===== src/rtl/muldiv_sequencer_pkg.sv =====
// rtl/muldiv_sequencer_pkg.sv - shared types and constants for the RV32M multiply/divide sequencer
package muldiv_sequencer_pkg;

  localparam int XLEN  = 32;
  localparam int CNT_W = $clog2(XLEN);

  // func7 value that marks an M-extension op in the decoder
  localparam logic [6:0] FUNC7_MULDIV = 7'b0000001;

  typedef enum logic [2:0] {
    OP_MUL    = 3'b000,
    OP_MULH   = 3'b001,
    OP_MULHSU = 3'b010,
    OP_MULHU  = 3'b011,
    OP_DIV    = 3'b100,
    OP_DIVU   = 3'b101,
    OP_REM    = 3'b110,
    OP_REMU   = 3'b111
  } muldiv_op_e;

  typedef enum logic [1:0] {
    ST_IDLE = 2'd0,
    ST_BUSY = 2'd1,
    ST_DONE = 2'd2
  } muldiv_state_e;

  // Two's complement negate when neg is set
  function automatic logic [XLEN-1:0] cond_neg(input logic [XLEN-1:0] v, input logic neg);
    return neg ? -v : v;
  endfunction

endpackage


===== src/rtl/muldiv_sequencer_if.sv =====
// rtl/muldiv_sequencer_if.sv - EX-stage handshake between pipeline control and the sequencer
interface muldiv_sequencer_if;
  import muldiv_sequencer_pkg::*;

  logic            start;
  logic [2:0]      func3;
  logic [XLEN-1:0] operand_a;
  logic [XLEN-1:0] operand_b;
  logic            flush;
  logic            stall;
  logic            busy;
  logic            done;
  logic [XLEN-1:0] result;

  modport master (
    output start, func3, operand_a, operand_b, flush,
    input  stall, busy, done, result
  );

  modport slave (
    input  start, func3, operand_a, operand_b, flush,
    output stall, busy, done, result
  );

endinterface


===== src/rtl/muldiv_sequencer_iter_datapath.sv =====
// rtl/muldiv_sequencer_iter_datapath.sv - one shift-add or restoring-divide step per cycle
module muldiv_iter_datapath
  import muldiv_sequencer_pkg::*;
(
  input  logic              clk_i,
  input  logic              rst_i,
  input  logic              load_i,
  input  logic              step_i,
  input  logic              div_i,
  input  logic [2*XLEN-1:0] init_acc_i,
  input  logic [XLEN-1:0]   divisor_i,
  output logic [2*XLEN-1:0] acc_o
);

  // Upper half: running product high word / partial remainder.
  // Lower half: multiplier bits still to consume / dividend bits then quotient bits.
  logic [2*XLEN-1:0] acc_d, acc_q;
  logic [XLEN-1:0]   b_q;
  logic [XLEN:0]     mul_sum;
  logic [XLEN:0]     trial_rem;
  logic [XLEN-1:0]   trial_diff;
  logic              trial_ok;

  // Next accumulator: load, or one multiply/divide iteration
  always_comb begin
    mul_sum    = {1'b0, acc_q[2*XLEN-1:XLEN]} + (acc_q[0] ? {1'b0, b_q} : '0);
    trial_rem  = {acc_q[2*XLEN-1:XLEN], acc_q[XLEN-1]};
    trial_ok   = (trial_rem >= {1'b0, b_q});
    // The remainder stays below the divisor, so a passing trial fits in XLEN bits
    trial_diff = trial_rem[XLEN-1:0] - b_q;
    acc_d      = acc_q;
    if (load_i) begin
      acc_d = init_acc_i;
    end else if (step_i) begin
      if (!div_i)
        acc_d = {mul_sum, acc_q[XLEN-1:1]};
      else if (trial_ok)
        acc_d = {trial_diff, acc_q[XLEN-2:0], 1'b1};
      else
        acc_d = {trial_rem[XLEN-1:0], acc_q[XLEN-2:0], 1'b0};
    end
  end

  // Accumulator and held divisor/multiplicand registers
  always_ff @(posedge clk_i or posedge rst_i) begin
    if (rst_i) begin
      acc_q <= '0;
      b_q   <= '0;
    end else begin
      acc_q <= acc_d;
      if (load_i) b_q <= divisor_i;
    end
  end

  assign acc_o = acc_q;

endmodule


===== src/rtl/muldiv_sequencer.sv =====
// rtl/muldiv_sequencer.sv - iterative RV32M multiply/divide sequencer with pipeline stall
module muldiv_sequencer
  import muldiv_sequencer_pkg::*;
(
  input  logic              clk_i,
  input  logic              rst_i,
  muldiv_sequencer_if.slave bus
);

  localparam logic [XLEN-1:0] INT_MIN = {1'b1, {(XLEN-1){1'b0}}};

  muldiv_state_e     state_q, state_d;
  logic [CNT_W-1:0]  cnt_q;
  muldiv_op_e        op_q, op_in;
  logic              neg_q, neg_rem_q, op_is_div;
  logic [XLEN-1:0]   result_q, fix_val, mag_a, mag_b;
  logic              sign_a, sign_b, div_by_zero, overflow, special, accept, busy_step;
  logic [2*XLEN-1:0] init_acc, acc, prod;

  // Operand decode: signedness, magnitudes and the two divide corner cases
  always_comb begin
    op_in       = muldiv_op_e'(bus.func3);
    sign_a      = bus.operand_a[XLEN-1] & (op_in inside {OP_MULH, OP_MULHSU, OP_DIV, OP_REM});
    sign_b      = bus.operand_b[XLEN-1] & (op_in inside {OP_MULH, OP_DIV, OP_REM});
    mag_a       = cond_neg(bus.operand_a, sign_a);
    mag_b       = cond_neg(bus.operand_b, sign_b);
    div_by_zero = bus.func3[2] && (bus.operand_b == '0);
    overflow    = (op_in inside {OP_DIV, OP_REM}) && (bus.operand_a == INT_MIN) &&
                  (bus.operand_b == '1);
    special     = div_by_zero | overflow;
    accept      = (state_q == ST_IDLE) && bus.start && !bus.flush;
    // Corner cases preload the final quotient/remainder so DONE needs no extra path
    if (div_by_zero)   init_acc = {bus.operand_a, {XLEN{1'b1}}};
    else if (overflow) init_acc = {{XLEN{1'b0}}, INT_MIN};
    else               init_acc = {{XLEN{1'b0}}, mag_a};
  end

  assign op_is_div = op_q inside {OP_DIV, OP_DIVU, OP_REM, OP_REMU};
  assign busy_step = (state_q == ST_BUSY);

  muldiv_iter_datapath u_datapath (
    .clk_i      (clk_i),
    .rst_i      (rst_i),
    .load_i     (accept),
    .step_i     (busy_step),
    .div_i      (op_is_div),
    .init_acc_i (init_acc),
    .divisor_i  (mag_b),
    .acc_o      (acc)
  );

  // Sign fix-up and selection of the architectural result word
  always_comb begin
    prod = neg_q ? -acc : acc;
    unique case (op_q)
      OP_MUL:                       fix_val = prod[XLEN-1:0];
      OP_MULH, OP_MULHSU, OP_MULHU: fix_val = prod[2*XLEN-1:XLEN];
      OP_DIV, OP_DIVU:              fix_val = cond_neg(acc[XLEN-1:0], neg_q);
      default:                      fix_val = cond_neg(acc[2*XLEN-1:XLEN], neg_rem_q);
    endcase
  end

  // FSM next state and pipeline control outputs
  always_comb begin
    state_d   = state_q;
    bus.stall = 1'b0;
    bus.done  = 1'b0;
    bus.busy  = (state_q != ST_IDLE);
    unique case (state_q)
      ST_IDLE: begin
        bus.stall = accept;
        if (accept) state_d = special ? ST_DONE : ST_BUSY;
      end
      ST_BUSY: begin
        bus.stall = 1'b1;
        if (bus.flush)                        state_d = ST_IDLE;
        else if (cnt_q == CNT_W'(XLEN - 1))   state_d = ST_DONE;
      end
      ST_DONE: begin
        bus.done = !bus.flush;
        state_d  = ST_IDLE;
      end
      default: state_d = ST_IDLE;
    endcase
  end

  // Present the fresh result during the done pulse, otherwise the held one
  assign bus.result = bus.done ? fix_val : result_q;

  // FSM state register
  always_ff @(posedge clk_i or posedge rst_i) begin
    if (rst_i) state_q <= ST_IDLE;
    else       state_q <= state_d;
  end

  // Op latch, iteration counter and held result
  always_ff @(posedge clk_i or posedge rst_i) begin
    if (rst_i) begin
      cnt_q     <= '0;
      op_q      <= OP_MUL;
      neg_q     <= 1'b0;
      neg_rem_q <= 1'b0;
      result_q  <= '0;
    end else begin
      if (accept) begin
        cnt_q     <= '0;
        op_q      <= op_in;
        neg_q     <= !special && (sign_a ^ sign_b);
        neg_rem_q <= !special && sign_a;
      end else if (busy_step) begin
        cnt_q <= cnt_q + CNT_W'(1);
      end
      if (bus.done) result_q <= fix_val;
    end
  end

endmodule


===== src/flat_wrapper.sv =====
// flat-port wrapper written by rule: the top's interface ports become plain ports
module muldiv_sequencer_flat import muldiv_sequencer_pkg::*;
  (clk_i, rst_i, bus_start, bus_func3, bus_operand_a, bus_operand_b, bus_flush, bus_stall, bus_busy, bus_done, bus_result);
  muldiv_sequencer_if bus_i ();
  input  logic clk_i;
  input  logic rst_i;
  input wire logic [$bits(bus_i.start)-1:0] bus_start;
  input wire logic [$bits(bus_i.func3)-1:0] bus_func3;
  input wire logic [$bits(bus_i.operand_a)-1:0] bus_operand_a;
  input wire logic [$bits(bus_i.operand_b)-1:0] bus_operand_b;
  input wire logic [$bits(bus_i.flush)-1:0] bus_flush;
  output wire logic [$bits(bus_i.stall)-1:0] bus_stall;
  output wire logic [$bits(bus_i.busy)-1:0] bus_busy;
  output wire logic [$bits(bus_i.done)-1:0] bus_done;
  output wire logic [$bits(bus_i.result)-1:0] bus_result;
  assign bus_i.start = bus_start;
  assign bus_i.func3 = bus_func3;
  assign bus_i.operand_a = bus_operand_a;
  assign bus_i.operand_b = bus_operand_b;
  assign bus_i.flush = bus_flush;
  assign bus_stall = bus_i.stall;
  assign bus_busy = bus_i.busy;
  assign bus_done = bus_i.done;
  assign bus_result = bus_i.result;
  muldiv_sequencer u_core (.clk_i(clk_i), .rst_i(rst_i), .bus(bus_i));
endmodule

===== config.mk =====
export PLATFORM = asap7
export DESIGN_NAME = muldiv_sequencer_flat
export DESIGN_NICKNAME = d
export VERILOG_FILES = /design/src/rtl/muldiv_sequencer_pkg.sv /design/src/rtl/muldiv_sequencer_if.sv /design/src/rtl/muldiv_sequencer_iter_datapath.sv /design/src/rtl/muldiv_sequencer.sv /design/src/flat_wrapper.sv
export SDC_FILE = /design/constraint.sdc
export NUM_CORES = 1
export LEC_CHECK = 0
export BUFFER_PORTS_ARGS = -buffer_cell BUFx2_ASAP7_75t_R
export CAP_MARGIN = 15
export CORE_UTILIZATION = 30
export CORNER = BC
export CTS_CLUSTER_DIAMETER = 5
export DETAILED_ROUTE_END_ITERATION = 8
export GPL_TIMING_DRIVEN = 0
export PLACE_DENSITY_LB_ADDON = 0.3
export SYNTH_ARGS = -nofsm -noshare
export SYNTH_HDL_FRONTEND = slang
export SYNTH_SLANG_ARGS = --single-unit

===== constraint.sdc =====
# times in ps, capacitances in fF
create_clock -name clk_i -period 850 [get_ports clk_i]
set_clock_uncertainty 15 [all_clocks]
set_input_delay 0 -clock clk_i [delete_from_list [all_inputs] [get_ports clk_i]]
set_output_delay 0 -clock clk_i [all_outputs]
set_load 0.5 [all_outputs]

==> flow_metrics.tcl, run 1 <==
set metrics [dict create \
    crit-reg2reg-launch "u_core.u_datapath.acc_o[0]" \
    io_buffers 105 \
    synth_seq_cells 140 \
    die_area_um2 981.1 \
    fmax_ghz 1.700 \
    via_count 24915 \
    ff_latch_area_um2 53.07 \
    maxCapViolCount 0 \
    synthArstFlopShare_pct 100.0 \
    ys_seq_area_share_pct 20.57 \
    critPathRequiredTime_ps 884 \
    m2_length_mm 3.501 \
    ir_drop_uv 2628 \
    syn2layout_area_growth_pct 21.26 \
    layout-drive-gt1-share_pct 54.02 \
    cts_made_buffers 17 \
    n_fill_cell 4132 \
    ys_warn_count 1 \
    tns_ps 0 \
    routed.top_layer "M7" \
    fin_crit_sh_pct 69.19 \
    setup-violations-final 0 \
    drcViolationCount 0 \
    power_density_nw_per_um2 10540 \
    drt_iter0_drc 654 \
    core_region_area_um2 853.5 \
    startpoint_type "flop" \
    drv_slew 0 \
    placedCellCount 2621 \
    final_nets 2787 \
    slew_headroom_pct 41.88 \
    grt.total_usage_pct 11.99 \
    wl_m3_mm 4.657 \
    cp_slowest_cell "DFFASRHQNx1" \
    synth_ff_type "DFFASRHQNx1" \
    syn_area_um2 258.0 \
    clock_sinks 140 \
    clk_pin_slew_ps 11 \
    cp_max_fo 10 \
    die-height_um 31.32 \
    leakage_uw 0.1975 \
    dpl_cell_area_um2 280.3 \
    fin_cells 2998 \
    wl_per_cell_um 3.315 \
    cts_tree "done" \
    synth_cell_type_count 44 \
    cp_top_family "buffers and inverters" \
    clock_latency_ps 66 \
    crit_path_cell_trace "BUFx2, BUFx2, BUFx2, BUFx2, BUFx2, OR2x2, FAx1, INVx1, AO21x1, OA33x2, AO32x1, OA221x2, OR2x2, OAI21x1, AO21x1, XOR2x2, AO221x1, BUFx2, OA22x2" \
    hold_class "in2reg" \
    hold_viol_final 0 \
    rr_endpoint "u_core.u_datapath.acc_o[59]" \
    grt_pass1_vias 21328 \
    vias_per_cell 8.311 \
    hold_end "u_core.u_datapath.acc_o[25]" \
    cp.arrival_ps 622 \
    status "complete, no violations" \
    final_area_um2 312.8 \
    worstSetupPathType "reg2reg" \
    synth_cells 2104 \
    grt_max_degree 55 \
    wl_m4_mm 1.389 \
    wl_mm 9.939 \
    syn_avg_cell_area_um2 0.1226 \
    reg2reg_slack_ps 262 \
    n_antenna_cell 0 \
    holdPathStages 7 \
    drtAntennaViolNets 0 \
    cp_common_cell "BUFx2" \
    grt-ovfl-total 0 \
    path_buf_inv 7 \
    grt_pass1_wl_mm 13.83 \
    rsz0062_at_grt "no" \
    worst_pin_slew_ps 186.0 \
    clk_path_buf_depth 2 \
    die_w_um 31.32 \
    post-dp-hpwl_mm 7.700 \
    drtPass1Iterations 5 \
    cp-end-kind "flop" \
    globalplace.congestion 0.6619 \
    htree_levels 4 \
    max_stage_delay_ps 43 \
    hold_start "bus_operand_a[25]" \
    r2r_cells 19 \
    num_rows 108 \
    cts-root-buf "BUFx8" \
    multiInputGateArea_um2 187.3 \
    initial_utilization_pct 30.23 \
    period_needed_ps 588.2 \
    num_io_pins 106 \
]
## layout make-up
type / instances / area share (%)
clock buffers: 19 / 1.827
plain buffers: 172 / 4.009
repair buffers: 452 / 10.69
multi-input cells: 1676 / 59.87
well taps: 271 / 2.526
clock inverters: 13 / 0.5314
tie cells: 140 / 1.958
inverters: 115 / 1.617
flip-flops and latches: 140 / 16.97
## placed cells by master (no fill, tap or decap), types with 62 or more instances in the layout
master,n
NOR2x1,76
BUFx2,622
AO21x1,193
INVx1,114
AND2x2,142
XOR2x2,62
TIEHIx1,140
OA21x2,176
AND3x1,89
XNOR2x2,210
OR3x1,95
DFFASRHQNx1,140
NAND2x1,128
OA211x2,72
## Yosys cell counts, drive strengths merged, types with 32 or more instances
library cell	n	area (um^2)
AO32	39	4.549
DFFASRHQN	140	53.07
OA21	176	17.96
OA211	72	8.398
AND2	142	12.42
NOR2	76	6.648
XNOR2	210	33.68
OR2	57	5.074
MAJ	40	5.249
OAI21	45	5.249
NAND2	128	11.20
AND4	44	4.491
AND3	89	7.786
AO21	193	16.88
OR3	97	8.515
AOI21	32	3.732
XOR2	62	9.944
INV	115	5.030
BUF	172	12.54
## power breakdown
group	internal [uW]	switching, uW
Sequential	329	72.4
Combinational	1340	1220
Clock	205	136
Total	1870	1430
## through the flow
step                      util, %  hold slack (ps)  worst slack (ps)  power (uW)
final                       36.65            4.095             261.8        3298
after global routing        36.65           0.1169             252.8        3372
after CTS                   36.65           0.1869             275.0        3258
after detailed placement    32.84            4.597             286.8        2828
after global placement      32.76            4.489             289.7        2821
after floorplan                 -           -11.12             388.0        2474
## kinds of logic after synthesis
kind of cell	after synthesis	synth area share (%)
AO/OA/AOI/OAI	676	29.34
XOR/XNOR	272	16.91
adder cells (fa/ha/maj)	42	2.193
buffers and inverters	287	6.811
flip-flops	140	20.57
other	1	0.01696
AND/OR/NAND/NOR	686	24.16
## state kept, by name, summed over array words and instances (netlist names)
name,flops
u_core.neg_q,1
u_core.cnt_q,5
u_core.u_datapath.b_q,32
u_core.state_q,2
u_core.op_q,3
u_core.neg_rem_q,1
u_core.u_datapath.acc_o,64
u_core.result_q,32
## tightest hold or removal path: cells and delay by family
kind | cells | cell delay, ps
AOI/OAI and AO/OA | 3 | 26
and+or+nand+nor | 2 | 36
buffers and inverters | 2 | 29
## worst max-delay path by stage
stage	from	endpoint	slack [ps]	depth (start not counted)
4_1_cts	u_core.u_datapath.acc_o[0]	u_core.u_datapath.acc_o[59]	275	19
3_3_place_gp	u_core.u_datapath.acc_o[0]	u_core.u_datapath.acc_o[63]	290	18
6_report	u_core.u_datapath.acc_o[0]	u_core.u_datapath.acc_o[59]	262	19
5_1_grt	u_core.u_datapath.acc_o[0]	u_core.u_datapath.acc_o[61]	253	19
3_5_place_dp	u_core.u_datapath.acc_o[0]	u_core.u_datapath.acc_o[63]	287	18
2_1_floorplan	u_core.u_datapath.acc_o[0]	u_core.u_datapath.acc_o[63]	388	18
## routing by layer
layer / up-vias / GRT usage, %
M1: 8571 / -
M3: 2280 / 23.72
M4: 272 / 4.351
M7: - / 0.1887
M5: 14 / 3.094
M6: 8 / 0.01921
M2: 13770 / 27.23
## timing repair
action | 4_1_cts | 5_1_grt
setup buffers | 0 | 0
gates resized for setup | 0 | 0
hold buffers | 345 | 0
hold endpoints to repair | 189 | 0
Note: power is estimated with default switching activity, not from simulation.
==> inputs of run 2 (changes only) <==
--- a/config.mk
+++ b/config.mk
@@ -5,6 +5,7 @@
 export SDC_FILE = /design/constraint.sdc
 export NUM_CORES = 1
 export LEC_CHECK = 0
+export ABC_AREA = 1
 export BUFFER_PORTS_ARGS = -buffer_cell BUFx2_ASAP7_75t_R
 export CAP_MARGIN = 15
 export CORE_UTILIZATION = 30
==> constraint.sdc (replaced) <==
# times in ps, capacitances in fF
create_clock -name clk_i -period 510 [get_ports clk_i]
set_clock_uncertainty 15 [all_clocks]
set_input_delay 0 -clock clk_i [delete_from_list [all_inputs] [get_ports clk_i]]
set_output_delay 0 -clock clk_i [all_outputs]
set_load 0.5 [all_outputs]
==> run 2 against run 1 <==
Compared with the run above:
- area after synthesis grew 12%
- clock-buffer cell count is the same
- flip-flop and latch count is the same
- global-route usage shrank 0.69 points
- sequential share of layout area shrank 1.6 points
- final cell count grew 17%
- worst setup slack lost 170 ps
==> flow_metrics.tcl, run 2 <==
set metrics [dict create \
    globalplace.congestion 0.6433 \
    ys_warn_count 1 \
    drt_iter0_drc 519 \
    tns_ps 0 \
    ir_drop_uv 4722 \
    synth_cells 2570 \
    clock_sinks 140 \
    core_region_area_um2 952.4 \
    synth_ff_type "DFFASRHQNx1" \
    period_needed_ps 413.7 \
    p_int_uw 3065 \
    n_antenna_cell 0 \
    grt_pass1_wl_mm 14.58 \
    largest_reg_flops 64 \
    synth.most_common_cell "INVx1" \
    die-height_um 32.99 \
    p_sw_uw 3313 \
    p_clk_share_pct 9.0 \
    placedCellCount 3099 \
    drv_slew 0 \
    drtPass1Iterations 7 \
    cp_top_family "simple AND/OR/NAND/NOR gates" \
    cts-root-buf "BUFx8" \
    power_uw 6378 \
    fmax_ghz 2.417 \
    yosysTopAreaCellShare_pct 18.42 \
    syn_area_um2 288.0 \
    post-dp-hpwl_mm 8.454 \
    num_rows 114 \
    synth_top_area_cell "DFFASRHQNx1" \
    layout-drive-gt1-share_pct 36.02 \
    die_w_um 32.99 \
    syn_avg_cell_area_um2 0.1121 \
    vias_per_cell 7.537 \
    drtAntennaViolNets 0 \
    critPathRequiredTime_ps 495 \
    cp.arrival_ps 399 \
    max_stage_delay_ps 51 \
    num_io_pins 106 \
    final_util_pct 36.28 \
    syn2layout_area_growth_pct 19.94 \
    cp_slowest_cell "DFFASRHQNx1" \
    swShare_pct 51.95 \
    cp_common_cell "OAI21x1" \
    clk_path_buf_depth 2 \
    grt_pass1_vias 22931 \
    maxCapViolCount 0 \
    ys_seq_area_share_pct 18.42 \
    pwr-share-seq_pct 13.2 \
    synth_cell_type_count 45 \
    clock_latency_ps 70 \
    wl_per_cell_um 2.950 \
    wl_mm 10.34 \
    power_density_nw_per_um2 18460 \
    setup-violations-final 0 \
    htree_levels 4 \
    grt-ovfl-total 0 \
    cp-end-kind "output port" \
    final_common_cell "BUFx2" \
    cp_max_fo 10 \
    worstSetupPathType "reg2out" \
    fin_crit_sh_pct 81.13 \
    crit_path_cell_trace "BUFx6f, AND2x2, AND3x1, NAND2x1, NOR2x1, AND3x1, NAND2x1, OAI21x1, OAI21x1, XOR2x2, AOI21x1, OAI21x1, BUFx2" \
    ys_top_cells_by_area "DFFASRHQNx1 (18%), NOR2x1 (8.9%), AOI21x1 (8.9%)" \
    die_area_um2 1088 \
    rsz0062_at_grt "no" \
    final_nets 3279 \
    via_count 26409 \
    post-cts-setup-buffers 0 \
    slew_headroom_pct 41.61 \
    cts_tree "done" \
    synth_seq_cells 140 \
    path_buf_inv 2 \
    status "complete, no violations" \
    drcViolationCount 0 \
    leakage_uw 0.2035 \
    grt_max_degree 53 \
    fin_cells 3504 \
    clk_pin_slew_ps 10 \
    worst_pin_slew_ps 186.9 \
    synthArstFlopShare_pct 100.0 \
    final_cell_mix "BUFx2 (569), INVx1 (312), NOR2x1 (293), NAND2x1 (257), AOI21x1 (219)" \
    grt.total_usage_pct 11.30 \
    io_buffers 102 \
    initial_utilization_pct 30.24 \
    startpoint_type "flop" \
    ys_top_cells_by_count "INVx1 (313), NOR2x1 (293), NAND2x1 (257)" \
    combPwrFrac_pct 77.8 \
    hold_class "in2reg" \
    cts_made_buffers 17 \
    hold_viol_final 0 \
]
run 2: final cells by class:
| class | instances | area (um^2) |
|---|---|---|
| inverter | 325 | 14.46 |
| tap | 286 | 8.340 |
| fill | 5006 | 606.9 |
| timing repair buffer | 478 | 35.34 |
| multi-input combinational | 1970 | 209.5 |
| clock buffer | 19 | 5.774 |
| clock inverter | 12 | 1.881 |
| sequential | 140 | 53.07 |
| tie | 140 | 6.124 |
| buffer | 134 | 11.04 |
run 2: path summary, 6_finish.rpt:
kind                       cells past startpoint                          end                       start  slack [ps]
setup reg to reg                              16  u_core.u_datapath.acc_o[49]  u_core.u_datapath.acc_o[0]         101
setup / recovery                              13                bus_result[8]  u_core.u_datapath.acc_o[0]          96
min in group asynchronous                      9  u_core.u_datapath.acc_o[30]                       rst_i           4
hold / removal                                 9    u_core.u_datapath.b_q[22]           bus_operand_b[22]        0.01
max in group asynchronous                      9          u_core.result_q[28]                       rst_i         382
hold reg to reg                                1           u_core.result_q[6]          u_core.result_q[6]          22
run 2: timing repair:
action | CTS | global route
endpoints found under the setup margin | 0 | 0
endpoints found under the hold margin | 192 | 14
resized for setup | 0 | 0
hold buffers | 360 | 14
run 2: layer usage:
layer / vias up / track usage [%] / wire length, um
M1: 9591 / - / -
M2: 14797 / 26.28 / 3964
M3: 1845 / 23.09 / 5009
M4: 174 / 3.716 / 1154
M5: 2 / 1.779 / 208
M6: 0 / 0 / 0
M7: - / 0 / 0
run 2: per-stage QoR:
stage          cell area [um^2]  hold WS, ps  setup WS (ps)
6_report                  345.5     0.009548          96.26
5_1_grt                   345.5      -0.2920          87.54
4_1_cts                   344.5      0.06592          103.1
3_5_place_dp              310.6        5.812          119.8
3_3_place_gp              309.9        5.170          118.6
2_1_floorplan             294.1       -12.15          176.5
run 2: worst reg2reg max path, delay by kind of cell, from the launching register on:
kind,cells,stage delay [ps]
buffers and inverters,3,68
DFF,1,52
adders and majority gates,1,35
AOI/OAI and AO/OA,8,138
and+or+nand+nor,4,80
run 2: logic make-up after synthesis:
logic type               Yosys count  synth area share (%)
AND/OR/NAND/NOR                  980                 31.34
other                              1               0.01519
XOR/XNOR                         182                 10.15
buffers and inverters            459                 8.843
flip-flops                       140                 18.42
adder cells (fa/ha/maj)            3                0.1873
AO/OA/AOI/OAI                    805                 31.04
run 2: power groups by stage:
stage | clock network, uW | registers, uW | logic (uW)
5_1_grt | 592 | 851 | 5120
3_3_place_gp | 0 | 853 | 4760
4_1_cts | 573 | 839 | 4920
6_report | 572 | 841 | 4960
3_5_place_dp | 0 | 846 | 4770
2_1_floorplan | 0 | 806 | 4040
==> inputs of run 3 (changes only) <==
==> constraint.sdc (replaced) <==
# times in ps, capacitances in fF
create_clock -name clk_i -period 365 [get_ports clk_i]
set_clock_uncertainty 15 [all_clocks]
set_input_delay 0 -clock clk_i [delete_from_list [all_inputs] [get_ports clk_i]]
set_output_delay 0 -clock clk_i [all_outputs]
set_load 0.5 [all_outputs]
==> run 3 against run 2 <==
Compared with the run above:
- register-to-register slack worse by 98 ps
- final area is 1.7% higher
- die area stayed put
- via count is 0.11% higher
- combinational power is 44% higher
- clock-buffer cell count stayed put
- clock power is 40% higher
- the flow now finishes with violations (negative hold slack)
- utilization is 0.63 points higher
- wire length is 0.34% higher
- non-clock buffer count is 46 higher
==> flow_metrics.tcl, run 3 (synthesis gave the netlist of run 2 again) <==
set metrics [dict create \
    finalWorstSetupSlack_ps 3.182 \
    largest_reg_flops 64 \
    drtPass1Iterations 5 \
    setup-violations-final 0 \
    num_rows 114 \
    status "finished, violations left" \
    hold_viol_final 1 \
    die_w_um 32.99 \
    final_cell_mix "BUFx2 (563), INVx1 (305), NOR2x1 (290), NAND2x1 (253), AOI21x1 (219)" \
    period_needed_ps 361.8 \
    maxCapViolCount 0 \
    die_area_um2 1088 \
    cts-root-buf "BUFx8" \
    violations "negative hold slack" \
    fmax_ghz 2.764 \
    slew_headroom_pct 41.85 \
    r2r_cells 13 \
    wl_m4_mm 1.173 \
    post-dp-hpwl_mm 8.454 \
    drv_slew 0 \
    fin_crit_sh_pct 99.13 \
    leakage_uw 0.2092 \
    startpoint_type "flop" \
    fin_cells 3551 \
    cp_max_fo 10 \
    hold_class "in2reg" \
    globalplace.congestion 0.6433 \
    drtAntennaViolNets 0 \
    cts_made_buffers 17 \
    placedCellCount 3099 \
    grt-ovfl-total 0 \
    m2_length_mm 3.951 \
    num_io_pins 106 \
    whs_ps -0.5237 \
    grt_max_degree 53 \
    syn2layout_area_growth_pct 22.03 \
    final_common_cell "BUFx2" \
    htree_levels 4 \
    n_antenna_cell 0 \
    clk_path_buf_depth 2 \
    final_nets 3326 \
    cp.arrival_ps 391 \
    pre_cts_slack_ps -25.24 \
    grt_pass1_wl_mm 14.60 \
    cts_tree "done" \
    wl_per_cell_um 2.921 \
    grt_pass1_vias 23013 \
    ir_drop_uv 6573 \
    via_count 26438 \
    clock_latency_ps 71 \
    clk_pin_slew_ps 10 \
    wl_m3_mm 5.036 \
    grt.total_usage_pct 11.32 \
    io_buffers 102 \
    drt_iter0_drc 485 \
    die-height_um 32.99 \
    critPathRequiredTime_ps 394 \
    wl_mm 10.37 \
    cp-end-kind "flop" \
    core_region_area_um2 952.4 \
    rsz0062_at_grt "yes" \
    power_density_nw_per_um2 25850 \
    worst_pin_slew_ps 186.1 \
    holdPathStages 9 \
    layout-drive-gt1-share_pct 37.58 \
    vias_per_cell 7.445 \
    clock_sinks 140 \
    drcViolationCount 0 \
    initial_utilization_pct 30.24 \
    worstSetupPathType "reg2reg" \
]
==> run 3: cell count changes in the layout (fill, tap and decap cells not counted), sizes merged <==
cell / previous run / this run
BUF: 631 / 677
INV: 334 / 335
==> run 3: worst paths after layout <==
| path | from | end | slack, ps |
|---|---|---|---|
| setup / recovery | u_core.u_datapath.b_q[28] | u_core.u_datapath.acc_o[51] | 3 |
| hold / removal | bus_operand_b[22] | u_core.u_datapath.b_q[22] | -0.5 |
| setup reg to reg | u_core.u_datapath.b_q[28] | u_core.u_datapath.acc_o[51] | 3 |
| hold reg to reg | u_core.result_q[6] | u_core.result_q[6] | 22 |
| max in group asynchronous | rst_i | u_core.result_q[28] | 238 |
| min in group asynchronous | rst_i | u_core.u_datapath.acc_o[30] | 7 |
==> run 3: final cells by class <==
class,count,area (um^2)
Sequential cell,140,53.07
Clock buffer,19,5.774
Clock inverter,12,1.881
Tie cell,140,6.124
Multi-Input combinational cell,1970,210.5
Inverter,325,14.64
Timing Repair Buffer,524,39.51
Buffer,134,11.56
Tap cell,286,8.340
Timing Repair inverter,1,0.05832
Fill cell,4992,600.9
==> run 3: critical path, stage by stage (launching register included) <==
cell and delay [ps]:
DFFASRHQNx1 62, XNOR2x2 37, AND2x2 19, INVx1 12, OA21x2 21, OAI21x1 12, AOI21x1 20, NAND2x2 29
BUFx3 31, NOR2x1 14, OAI21x1 16, AOI21x1 9, AOI21x1 11, BUFx2 15
==> run 3: metal layers <==
layer | vias up | global-route usage, % | share of wire [%]
M5 | 6 | 1.875 | 2.0
M6 | 2 | 0 | 0.0096
M1 | 9685 | - | -
M3 | 1765 | 23.12 | 49
M2 | 14796 | 26.18 | 38
M4 | 184 | 3.790 | 11
M7 | - | 0 | 0.058
==> run 3: power by group <==
| group | leakage [uW] | internal (uW) | total (uW) | switching, uW |
|---|---|---|---|---|
| Combinational | 0.186 | 3000 | 7130 | 4130 |
| Clock | 0.00681 | 486 | 800 | 313 |
| Sequential | 0.0165 | 923 | 1150 | 232 |
| Total | 0.209 | 4410 | 9080 | 4680 |
==> run 3: timing repair <==
action,CTS,global route
endpoints found under the hold margin,192,14
gates cloned,0,1
hold buffers,358,14
endpoints found under the setup margin,51,52
gates resized for setup,20,29
setup buffers,13,35
pin swaps,7,14
==> run 3: per-stage QoR <==
stage	power, uW	utilization, %	setup TNS, ps	instance area [um^2]
2_1_floorplan	6775	-	0	294.1
3_3_place_gp	7837	32.54	-1971	309.9
3_5_place_dp	7842	32.61	-105.9	310.6
4_1_cts	8886	36.34	0	346.1
5_1_grt	9349	36.91	-3.250	351.5
6_report	9084	36.91	0	351.5
